<file path="config.mk">
export PLATFORM = asap7
export DESIGN_NAME = switch_event_queue_flat
export DESIGN_NICKNAME = d
export VERILOG_FILES = /design/src/rtl/switch_event_queue_if.sv /design/src/rtl/switch_event_queue.sv /design/src/flat_wrapper.sv
export SDC_FILE = /design/constraint.sdc
export NUM_CORES = 1
export LEC_CHECK = 0
export BUFFER_PORTS_ARGS = -buffer_cell BUFx3_ASAP7_75t_R
export CAP_MARGIN = 10
export CORE_ASPECT_RATIO = 1.5
export CORE_MARGIN = 1
export CORE_UTILIZATION = 50
export CORNER = BC
export DETAILED_ROUTE_END_ITERATION = 8
export PLACE_DENSITY = 0.83
export SYNTH_ARGS = -nofsm -noshare
export SYNTH_HDL_FRONTEND = slang
export SYNTH_SLANG_ARGS = --single-unit
</file>
<file path="constraint.sdc">
# times in ps, capacitances in fF
create_clock -name clk -period 220 [get_ports clk]
set_clock_uncertainty 20 [all_clocks]
set_input_delay 22 -clock clk [delete_from_list [all_inputs] [get_ports clk]]
set_output_delay 22 -clock clk [all_outputs]
set_load 2 [all_outputs]
</file>
<file path="src/rtl/switch_event_queue_if.sv">
// Event stream between switch_event_queue (master) and its consumer (slave):
// valid/ready handshake plus head data and occupancy.
interface switch_event_queue_if #(
   parameter int unsigned DEPTH = 4
);
   logic                     evt_valid;
   logic                     evt_ready;
   logic [3:0]               evt_data;
   logic [$clog2(DEPTH):0]   evt_count;

   modport master (
      output evt_valid,
      output evt_data,
      output evt_count,
      input  evt_ready
   );

   modport slave (
      input  evt_valid,
      input  evt_data,
      input  evt_count,
      output evt_ready
   );
endinterface

</file>
<file path="src/rtl/switch_event_queue.sv">
// Converts debounced switch edges into queued {polarity, index} events, one per cycle.
// Falling-edge reporting and rise/fall cancellation are enabled by macro SWITCH_FALL_EVT_EN.
module switch_event_queue #(
   parameter int unsigned DEPTH = 4
) (
   input  logic                  clk,
   input  logic                  rst_n,
   input  logic [7:0]            de_swt,
   switch_event_queue_if.master  evt
);

   localparam int unsigned AW = (DEPTH > 1) ? $clog2(DEPTH) : 1;
   localparam int unsigned CW = AW + 1;

   typedef enum logic {
      S_INIT,
      S_RUN
   } state_t;

   state_t          r_state;
   logic [7:0]      r_prev;
   logic [7:0]      r_pend_rise;
   logic [7:0]      r_pend_fall;
   logic [3:0]      r_mem [DEPTH];
   logic [AW-1:0]   r_wr_ptr;
   logic [AW-1:0]   r_rd_ptr;
   logic [CW-1:0]   r_count;

   logic [7:0]      w_edge;
   logic [7:0]      w_rise;
   logic [7:0]      w_fall;
   logic [7:0]      w_pend_any;
   logic            w_sel_vld;
   logic [2:0]      w_sel_idx;
   logic [7:0]      w_sel_mask;
   logic            w_full;
   logic            w_valid;
   logic            w_pop;
   logic            w_push;
   logic            w_push_pol;
   logic [7:0]      w_pr_base;
   logic [7:0]      w_pf_base;
   logic [7:0]      w_pr_nxt;
   logic [7:0]      w_pf_nxt;

   always_comb begin
      w_pend_any = r_pend_rise | r_pend_fall;
      w_sel_vld  = 1'b0;
      w_sel_idx  = '0;
      for (int unsigned i = 0; i < 8; i++) begin
         if (w_pend_any[i] && !w_sel_vld) begin
            w_sel_vld = 1'b1;
            w_sel_idx = 3'(i);
         end
      end
   end

   assign w_edge     = (r_state == S_RUN) ? (de_swt ^ r_prev) : '0;
   assign w_rise     = w_edge & de_swt;
   assign w_fall     = w_edge & ~de_swt;
   assign w_valid    = (r_count != '0);
   assign w_full     = (r_count == CW'(DEPTH));
   assign w_pop      = w_valid && evt.evt_ready;
   assign w_push     = w_sel_vld && (!w_full || w_pop);
   assign w_sel_mask = w_push ? (8'b1 << w_sel_idx) : '0;

   // The pushed bit is retired first so an edge on that same index lands as a fresh pending bit.
   assign w_pr_base  = r_pend_rise & ~w_sel_mask;
   assign w_pf_base  = r_pend_fall & ~w_sel_mask;

`ifdef SWITCH_FALL_EVT_EN
   assign w_pr_nxt   = (w_pr_base & ~w_fall) | (w_rise & ~w_pf_base);
   assign w_pf_nxt   = (w_pf_base & ~w_rise) | (w_fall & ~w_pr_base);
   assign w_push_pol = r_pend_rise[w_sel_idx];
`else
   assign w_pr_nxt   = w_pr_base | w_rise;
   assign w_pf_nxt   = '0;
   assign w_push_pol = 1'b1;
`endif

   always_ff @(posedge clk or negedge rst_n) begin
      if (!rst_n) begin
         r_state     <= S_INIT;
         r_prev      <= '0;
         r_pend_rise <= '0;
         r_pend_fall <= '0;
         r_wr_ptr    <= '0;
         r_rd_ptr    <= '0;
         r_count     <= '0;
      end else begin
         r_state     <= S_RUN;
         r_prev      <= de_swt;
         r_pend_rise <= w_pr_nxt;
         r_pend_fall <= w_pf_nxt;
         if (w_push) r_wr_ptr <= r_wr_ptr + 1'b1;
         if (w_pop)  r_rd_ptr <= r_rd_ptr + 1'b1;
         case ({w_push, w_pop})
            2'b10:   r_count <= r_count + 1'b1;
            2'b01:   r_count <= r_count - 1'b1;
            default: r_count <= r_count;
         endcase
      end
   end

   // Storage needs no reset: the head is only exposed while the count says it is valid.
   always_ff @(posedge clk) begin
      if (w_push) r_mem[r_wr_ptr] <= {w_push_pol, w_sel_idx};
   end

   assign evt.evt_valid = w_valid;
   assign evt.evt_data  = w_valid ? r_mem[r_rd_ptr] : 4'b0000;
   assign evt.evt_count = r_count;

endmodule

</file>
<file path="src/flat_wrapper.sv">
// flat-port wrapper written by rule: the top's interface ports become plain ports
module switch_event_queue_flat 
#(
   parameter int unsigned DEPTH = 4
)
  (clk, rst_n, de_swt, evt_evt_valid, evt_evt_data, evt_evt_count, evt_evt_ready);
  switch_event_queue_if #(.DEPTH(DEPTH)) evt_i ();
  input  logic clk;
  input  logic rst_n;
  input  logic [7:0] de_swt;
  output wire logic [$bits(evt_i.evt_valid)-1:0] evt_evt_valid;
  output wire logic [$bits(evt_i.evt_data)-1:0] evt_evt_data;
  output wire logic [$bits(evt_i.evt_count)-1:0] evt_evt_count;
  input wire logic [$bits(evt_i.evt_ready)-1:0] evt_evt_ready;
  assign evt_evt_valid = evt_i.evt_valid;
  assign evt_evt_data = evt_i.evt_data;
  assign evt_evt_count = evt_i.evt_count;
  assign evt_i.evt_ready = evt_evt_ready;
  switch_event_queue #(.DEPTH(DEPTH)) u_core (.clk(clk), .rst_n(rst_n), .de_swt(de_swt), .evt(evt_i));
endmodule
</file>
==> results of run 1 <==
layout make-up:
| class | count | share of cell area, % |
|---|---|---|
| sequential | 36 | 36.7 |
| inverter | 23 | 2.93 |
| timing repair buffer | 68 | 15.8 |
| clock buffer | 7 | 1.95 |
| tie | 25 | 3.19 |
| tap | 64 | 5.44 |
| multi-input combinational | 104 | 33.9 |
| clock inverter | 1 | 0.127 |
synthesized netlist by cell type, drive strengths merged, types with 3 or more instances:
cell type,number
AND3,7
INV,23
NAND2,17
OA211,7
AO21,8
AND4,8
AND2,6
AO32,8
AOI21,9
DFFASRHQN,24
OA21,8
NAND3,3
DFFHQN,12
BUF,8
XNOR2,4
power by group through the flow:
stage / Combinational (µW) / Clock (µW) / Sequential, µW
after floorplan: 564 / 0 / 447
after global placement: 680 / 0 / 446
after detailed placement: 686 / 0 / 448
after CTS: 708 / 147 / 440
after global routing: 763 / 154 / 443
final: 732 / 145 / 438
state kept, by name (all words and copies together) (netlist names):
register	cells
u_core.r_prev	8
u_core.r_mem	12
u_core.r_wr_ptr	2
u_core.r_state	1
u_core.r_pend_rise	8
u_core.r_rd_ptr	2
u_core.evt.evt_count	3
cells by family after synthesis:
| kind of cell | after synthesis | synth area share, % |
|---|---|---|
| compound gates | 49 | 22.0 |
| xor+xnor | 5 | 3.09 |
| buf+inv | 31 | 6.92 |
| flops | 36 | 48.6 |
| other cells | 1 | 0.169 |
| simple gates | 50 | 19.2 |
worst max-delay path: cells and delay by family, from the launching register on:
family          cells  cell delay (ps)
simple gates        1                8
buf+inv             2               37
flops               1               42
compound gates      2               43
metal layers:
metal,track usage (%),vias up,wire length [µm]
M4,2.12,14,29
M1,-,760,-
M6,0,0,0
M5,3.11,0,13
M2,11.2,995,138
M7,0,-,0
M3,16.9,63,264
metrics by stage:
stage | utilization [%] | setup WS (ps) | instance area (µm²) | power, µW
finish | 68.1 | 9.48 | 34.3 | 1320
global route | 68.1 | 2.78 | 34.3 | 1360
CTS | 67.2 | 2.23 | 33.9 | 1300
detailed placement | 60.4 | -2.24 | 30.4 | 1130
global placement | 60.4 | 1.30 | 30.4 | 1130
floorplan | - | 7.80 | 27.0 | 1010
how the worst max path moves through the flow:
stage	start	endpoint	slack, ps	cells past startpoint
5_1_grt	u_core.r_rd_ptr[1]$_DFFE_PN0P_	evt_evt_data[1]	3	5
3_5_place_dp	u_core.r_pend_rise[5]$_DFF_PN0_	u_core.r_mem[1][0]$_DFFE_PP_	-2	4
3_3_place_gp	u_core.r_pend_rise[5]$_DFF_PN0_	u_core.r_mem[1][0]$_DFFE_PP_	1	4
2_1_floorplan	u_core.r_pend_rise[0]$_DFF_PN0_	u_core.r_mem[1][0]$_DFFE_PP_	8	5
4_1_cts	u_core.r_pend_rise[2]$_DFF_PN0_	u_core.r_mem[1][0]$_DFFE_PP_	2	4
6_report	u_core.r_rd_ptr[1]$_DFFE_PN0P_	evt_evt_data[1]	9	5
timing repair:
action	in CTS	in global routing
gates resized for setup	1	0
pin swaps	1	1
setup buffers	0	5
hold endpoints to repair	44	0
hold buffers	36	0
setup endpoints to repair	5	5
==> metrics.md, run 1 <==
| Metric | Value |
|---|---|
| Worst vdd ir | 17.9 mV |
| Reg area | 12.6 µm² |
| Fin crit share | 95.7% |
| Setup CP Type | flop to primary output |
| Clock-pin slew on the worst setup and hold paths | 24 ps |
| CTS Buf Count | 5 |
| Worst-path cell chain | BUFx3, NAND2x1, OA211x2, OA21x2, BUFx3 |
| Sw Ratio | 37.9% |
| Synth area leaders | DFFASRHQNx1, DFFHQNx1, NAND2x1 |
| P_int | 817 µW |
| Vias | 1,832 |
| Root buffer cell | BUFx2 |
| Rows | 32 |
| Worst hold-check path type | input port to async pin |
| PD cells | 38,300 mW/mm² |
| Io pins | 19 |
| Remaining global-route overflow | 0 |
| RSZ-0062 raised after global routing | false |
| CP Launch Type | flop |
| P&R area growth vs syn | 32.4% |
| #FFs+latches synth | 36 |
| Pin count of the biggest net entering global routing | 25 |
| Post-Syn Area | 25.9 µm² |
| Drt pass-1 iters | 3 |
| CTS tree | built |
| Most used cell along the critical path | BUFx3 |
| Synth unique cells | 34 |
| Comb pwr share | 55.7% |
| Die height | 10.8 µm |
| Highest-delay cell along the critical path | DFFASRHQNx1 |
| Final Max Tran Viols | 0 |
| Run status | finished, final reports clean |
| Wire per inst | 1.35 µm |
| CTS Sinks | 36 |
| H-tree Lvls | 2 |
| Clk Latency, worst-skew pair | 38 ps |
| Die area | 85.2 µm² |
| Max-slew headroom | 77.0% |
| DP HPWL | 332 µm |
| # DRC | 0 |
| # fillers | 248 |
| Gr usage total | 6.94% |
| Core area | 50.4 µm² |
| Sw Pwr | 498 µW |
| Synth top area share | 35.1% |
| CP max FO | 13 |
| Post-Layout Cell Count | 328 |
| Vias in the first global route | 1,816 |
| Max Root-Sink Buffers | 2 |
| Chip width | 7.88 µm |
| Worst endpoint required time | 178 ps |
| Synth Flop Type | DFFASRHQNx1 |
| Layout net count | 274 |
| Seq/Total Area, Yosys | 48.6% |
| Avg Vias per Cell | 5.59 |
| Syn_area_per_cell | 0.151 µm² |
| Reg power frac | 33.3% |
| Crit path DAT | 169 ps |
| R2r setup slk | 13 ps |
| Crit path capture type | primary output |
| WL final | 444 µm |
| Setup TNS | 0 ps |
| Max Freq | 4.75 GHz |
| R2R depth | 5 |
| Dpl cells | 279 |
| Critical Path Max Stage Delay | 42 ps |
| Initial Util | 51.4% |
| # setup viols final | 0 |
| Yosys top cell by area | DFFASRHQNx1 |
| Input/output buffers | 18 |
| Final-report hold violation count | 0 |
| Most common cell after layout, fill and taps aside | BUFx2 |
| First-pass GRT wire length | 738 µm |
| YS warnings | 1 |
| R2R Path Start | u_core.r_pend_rise[5]$_DFF_PN0_ |
| Worst hold slack | 4.18 ps |
| Maxcap violations | 0 |
| Leading cell types in the layout, fill and taps excluded | BUFx2, BUFx3, TIEHIx1, INVx1, DFFASRHQNx1 |
| Gate Count Post-Synth | 172 |
| N_diodes | 0 |
| Share of cells above drive strength 1 | 40.9% |
| Clock share of power | 11.1% |
| Final Critical Period | 211 ps |
| Area of the multi-input gates | 11.6 µm² |
| Worst R2R End | u_core.r_wr_ptr[1]$_DFFE_PN0P_ |
| Final ANT Viol Nets | 0 |
| Worst-Margin Slew | 73.7 ps |
| FFs w/ async S/R, synth | 66.7% |
| 1st-iter DRT viols | 39 |
| RD Place Congestion | 0.502 |
| Leak Pwr | 0.0171 µW |
Note: power is estimated with default switching activity, not from simulation.
==> run 2: changes to the inputs <==
- GPL_TIMING_DRIVEN: default -> 0
==> run 2 against run 1 <==
Count of clock-buffer cells in the layout grew 1. Clock power shrank 5%. Global-route usage increased by 0.32 points. First-iteration DRC count up 64%. Total power down 0.15%. Sequential share of layout area fell by 0.26 points. Cell area increased by 0.72%. Via count rose by 2.6%. Hold slack gained 2.4 ps. Non-clock buffer count increased by 2. Combinational power barely moved. Critical endpoint is now evt_evt_data[2]. Largest power group unchanged. Highest routed layer unchanged.
==> metrics.md, run 2 (synthesized netlist as in run 1, its figures left out) <==
| Metric | Value |
|---|---|
| N_diodes | 0 (unchanged) |
| # setup viols final | 0 (unchanged) |
| Final Max Tran Viols | 0 (unchanged) |
| Input/output buffers | 17 (-1) |
| Run status | finished, final reports clean |
| Layout net count | 276 (+0.73%) |
| CTS tree | built |
| Wire per inst | 1.36 µm (+0.74%) |
| Clk Latency, worst-skew pair | 37 ps (about the same) |
| RD Place Congestion | 0.501 (about the same) |
| Gr usage total | 7.26% (+0.32 points) |
| Drt pass-1 iters | 2 (-1) |
| CP Launch Type | flop |
| Fin crit share | 97.9% (+2.2 points) |
| CTS Sinks | 36 (unchanged) |
| Clock-pin slew on the worst setup and hold paths | 22 ps (-2 ps) |
| WL final | 450 µm (+1.4%) |
| First-pass GRT wire length | 772 µm (+4.6%) |
| Worst-Margin Slew | 76.2 ps (+2.45 ps) |
| Dpl cells | 277 (-0.72%) |
| Post-Layout Cell Count | 330 (+0.61%) |
| # DRC | 0 (unchanged) |
| PD cells | 38,000 mW/mm² (-0.87%) |
| Maxcap violations | 0 (unchanged) |
| Max-slew headroom | 76.2% (-0.76 points) |
| Pin count of the biggest net entering global routing | 25 (unchanged) |
| Reg area | 12.6 µm² (unchanged) |
| Core Util, Final | 68.6% (+0.49 points) |
| RSZ-0062 raised after global routing | true |
| Worst vdd ir | 17.4 mV (-3.2%) |
| Core area | 50.4 µm² (unchanged) |
| Final Critical Period | 215 ps (+4.84 ps) |
| Crit path capture type | primary output |
| Crit path DAT | 173 ps (+5 ps) |
| Setup TNS | 0 ps (unchanged) |
| Biggest register | u_core.r_mem |
| Max Freq | 4.64 GHz (-2.2%) |
| Area of the multi-input gates | 11.6 µm² (unchanged) |
| Max Root-Sink Buffers | 2 (unchanged) |
| Die area | 85.2 µm² (unchanged) |
| CTS Buf Count | 5 (unchanged) |
| Share of cells above drive strength 1 | 41.7% (+0.82 points) |
| Total Power | 1310 µW (-0.15%) |
| CP max FO | 8 (-5) |
| Initial Util | 51.4% (unchanged) |
| Root buffer cell | BUFx2 |
| Most common cell after layout, fill and taps aside | BUFx2 |
| Final-report hold violation count | 0 (unchanged) |
| Worst endpoint required time | 178 ps (about the same) |
| H-tree Lvls | 2 (unchanged) |
| 1st-iter DRT viols | 64 (+64%) |
| Critical Path Source | u_core.evt.evt_count[2]$_DFFE_PN0P_ |
| Final ANT Viol Nets | 0 (unchanged) |
| Io pins | 19 (unchanged) |
| Avg Vias per Cell | 5.70 (+2.0%) |
| Die height | 10.8 µm (unchanged) |
| R2R Path Start | u_core.r_pend_rise[0]$_DFF_PN0_ |
| Leak Pwr | 0.0173 µW (+0.98%) |
| Vias in the first global route | 1,830 (+0.77%) |
| Vias | 1,880 (+2.6%) |
| Chip width | 7.88 µm (unchanged) |
| Remaining global-route overflow | 0 (unchanged) |
| Top flop regs | u_core.r_mem x12, u_core.r_pend_rise x8, u_core.r_prev x8 |
| Worst hold-check path type | input port to async pin |
| P&R area growth vs syn | 33.4% |
| Rows | 32 (unchanged) |
| Max FFs per register | 12 (unchanged) |
| DP HPWL | 318 µm (-4.3%) |
| Leading cell types in the layout, fill and taps excluded | BUFx2, BUFx3, TIEHIx1, DFFASRHQNx1, INVx1 |
| Worst hold slack | 6.54 ps (+2.37 ps) |
| # fillers | 267 (+7.7%) |
| Setup CP Type | flop to primary output |
-- run 2: layer usage --
layer / share of wire, % / GRT usage, % / wire [µm] / vias up
M7: 0 / 0 / 0 / -
M6: 0 / 0 / 0 / 0
M5: 2.9 / 2.34 / 13 / 0
M4: 6.4 / 2.58 / 29 / 14
M3: 58 / 17.6 / 263 / 73
M2: 32 / 12.4 / 143 / 1029
M1: - / - / - / 764
-- run 2: final timing paths --
kind / to / slack [ps] / depth (start not counted)
worst max-delay path: evt_evt_data[2] / 5 / 3
min in group clk: u_core.r_prev[0]$_DFF_PN0_ / 9 / 5
worst max register to register: u_core.r_mem[2][0]$_DFFE_PP_ / 7 / 5
max in group asynchronous: u_core.r_wr_ptr[1]$_DFFE_PN0P_ / 156 / 4
worst min-delay path: u_core.r_pend_rise[6]$_DFF_PN0_ / 7 / 4
worst min register to register: u_core.r_mem[2][2]$_DFFE_PP_ / 17 / 1
-- run 2: power by group --
part           internal (µW)  leakage, µW  total (µW)  switching (µW)
Clock                   62.5     0.000457         138            76.0
Sequential               370      0.00454         442            71.9
Combinational            384       0.0123         733             348
-- run 2: critical path: stages, from the launching register on --
cell	delay, ps
DFFASRHQNx1	67
NAND3x2	34
OA21x2	20
BUFx3	13
-- run 2: area by class of cell --
cell class	count	area share, %
Tap cell	64	5.40
Clock buffer	8	1.98
Buffer	8	2.32
Tie cell	25	3.16
Timing Repair Buffer	62	14.2
Sequential cell	36	36.4
Inverter	23	2.91
Multi-Input combinational cell	104	33.6
-- run 2: per-stage QoR --
stage | setup WS [ps] | area (µm²)
after CTS | 0.526 | 33.9
after floorplan | 7.80 | 27.0
after detailed placement | -8.92 | 30.3
after global placement | -6.47 | 30.3
after global routing | -0.857 | 34.6
final | 4.64 | 34.6
-- run 2: timing repair --
item / CTS / global route
resized for setup: 1 / 1
setup endpoints to repair: 5 / 6
pin swaps: 0 / 1
setup buffers: 2 / 7
hold buffers: 36 / 0
hold endpoints to repair: 41 / 0
==> run 3: changes to the inputs <==
- RECOVER_POWER: default -> 100
==> run 3 against run 2 <==
Via count grew 0.16%. Cell count unchanged. Total power decreased by 0.58%. Sequential power about the same. Register-to-register slack barely moved. Combinational power decreased by 1%. Critical endpoint unchanged. Largest power group unchanged.
==> metrics.md, run 3 (synthesized netlist as in run 1, its figures left out) <==
| Metric | Value |
|---|---|
| 1st-iter DRT viols | 64 (unchanged) |
| Leak Pwr | 0.0170 µW (-1.7%) |
| CP max FO | 8 (unchanged) |
| CTS Buf Count | 5 (unchanged) |
| Leading cell types in the layout, fill and taps excluded | BUFx2, TIEHIx1, DFFASRHQNx1, INVx1, BUFx3 |
| Root buffer cell | BUFx2 |
| Clock-pin slew on the worst setup and hold paths | 22 ps (about the same) |
| # DRC | 0 (unchanged) |
| Biggest register | u_core.r_mem |
| Core area | 50.4 µm² (unchanged) |
| Share of cells above drive strength 1 | 41.7% (unchanged) |
| M3 routed WL | 263 µm (unchanged) |
| P&R area growth vs syn | 32.5% |
| CTS tree | built |
| Gr usage total | 7.26% (unchanged) |
| Avg Vias per Cell | 5.71 (+0.16%) |
| Layout net count | 276 (unchanged) |
| RD Place Congestion | 0.501 (unchanged) |
| WL final | 450 µm (unchanged) |
| Total Power | 1310 µW (-0.58%) |
| Pin count of the biggest net entering global routing | 25 (unchanged) |
| Rows | 32 (unchanged) |
| Wire per inst | 1.36 µm (unchanged) |
| PD cells | 38,000 mW/mm² (about the same) |
| Most common cell after layout, fill and taps aside | BUFx2 |
| H-tree Lvls | 2 (unchanged) |
| Worst hold-check path type | input port to async pin |
| Worst endpoint required time | 178 ps (about the same) |
| Die height | 10.8 µm (unchanged) |
| R2r setup slk | 7 ps (about the same) |
| Final Max Tran Viols | 0 (unchanged) |
| Max Root-Sink Buffers | 2 (unchanged) |
| CTS Sinks | 36 (unchanged) |
| Die area | 85.2 µm² (unchanged) |
| Top flop regs | u_core.r_mem x12, u_core.r_pend_rise x8, u_core.r_prev x8 |
| Worst-Margin Slew | 76.2 ps (-0.000305 ps) |
| Setup TNS | 0 ps (unchanged) |
| Crit path capture type | primary output |
| Vias in the first global route | 1,830 (unchanged) |
| Io pins | 19 (unchanged) |
| Clk Latency, worst-skew pair | 37 ps (about the same) |
| Initial Util | 51.4% (unchanged) |
| M4 wire len | 29 µm (unchanged) |
| First-pass GRT wire length | 772 µm (unchanged) |
| Vias | 1,883 (+0.16%) |
| Setup CP Type | flop to primary output |
| RSZ-0062 raised after global routing | true |
| Maxcap violations | 0 (unchanged) |
| WL M2 | 143 µm (unchanged) |
| Chip width | 7.88 µm (unchanged) |
| Final-report hold violation count | 0 (unchanged) |
| Fin crit share | 97.9% (about the same) |
| Max Freq | 4.64 GHz (about the same) |
| Worst hold slack | 7.39 ps (+0.844 ps) |
| Crit path DAT | 173 ps (about the same) |
| Max-slew headroom | 76.2% (about the same) |
| Final Critical Period | 215 ps (+0.00602 ps) |
| Run status | finished, final reports clean |
| DP HPWL | 318 µm (unchanged) |
| Remaining global-route overflow | 0 (unchanged) |
| Max FFs per register | 12 (unchanged) |
| Worst vdd ir | 17.3 mV (about the same) |
| Drt pass-1 iters | 2 (unchanged) |
| # setup viols final | 0 (unchanged) |
| CP Launch Type | flop |
| Final ANT Viol Nets | 0 (unchanged) |
| N_diodes | 0 (unchanged) |
| Input/output buffers | 17 (unchanged) |
[run 3: cell types whose count changed in the layout (fill, tap and decap cells not counted)]
| cell | delta |
|---|---|
| BUFx2 | +11 |
| BUFx3 | -9 |
| BUFx4f | -2 |
[run 3: layer usage]
metal	GRT usage, %	vias to the layer above	part of all wire, %
M6	0	0	0
M1	-	764	-
M2	12.4	1032	32
M5	2.34	0	2.9
M3	17.6	73	58
M4	2.58	14	6.4
M7	0	-	0
[run 3: path summary, 6_finish.rpt]
check / from / to / cells past startpoint
min in group clk: de_swt[0] / u_core.r_prev[0]$_DFF_PN0_ / 5
worst max-delay path: u_core.evt.evt_count[2]$_DFFE_PN0P_ / evt_evt_data[2] / 3
worst max register to register: u_core.r_pend_rise[0]$_DFF_PN0_ / u_core.r_mem[2][0]$_DFFE_PP_ / 5
max in group asynchronous: rst_n / u_core.r_wr_ptr[1]$_DFFE_PN0P_ / 4
worst min-delay path: rst_n / u_core.r_pend_rise[6]$_DFF_PN0_ / 4
worst min register to register: u_core.r_mem[2][2]$_DFFE_PP_ / u_core.r_mem[2][2]$_DFFE_PP_ / 1
[run 3: power breakdown]
part,leakage [µW],total (µW),switching [µW],internal [µW]
Sequential,0.00454,441,70.5,370
Clock,0.000457,139,76.1,62.5
Combinational,0.0120,726,348,378
Total,0.0170,1310,495,811
[run 3: per-stage QoR]
stage	instance area (µm²)	utilization [%]	cells	setup slack (ps)
floorplan	27.0	-	196	7.80
global placement	30.3	60.2	277	-6.47
detailed placement	30.3	60.2	277	-8.92
CTS	33.9	67.4	323	0.526
global route	34.4	68.2	330	-0.857
finish	34.4	68.2	330	4.64
[run 3: worst max-delay path, stage by stage, from the launching register on]
cell         delay [ps]
DFFASRHQNx1          67
NAND3x2              34
OA21x2               20
BUFx3                13
[run 3: what timing repair did]
action,CTS,global route
hold buffers,36,0
resized for setup,1,1
pin swaps,0,1
hold endpoints to repair,41,0
setup buffers,2,7
endpoints found under the setup margin,5,6
[run 3: layout make-up]
cell class | count | area [µm²]
repair buffers | 62 | 4.77
tie cells | 25 | 1.09
clock buffers | 8 | 0.685
multi-input cells | 104 | 11.6
inverters | 23 | 1.01
well taps | 64 | 1.87
flip-flops and latches | 36 | 12.6
fillers | 275 | 16.0
plain buffers | 8 | 0.714
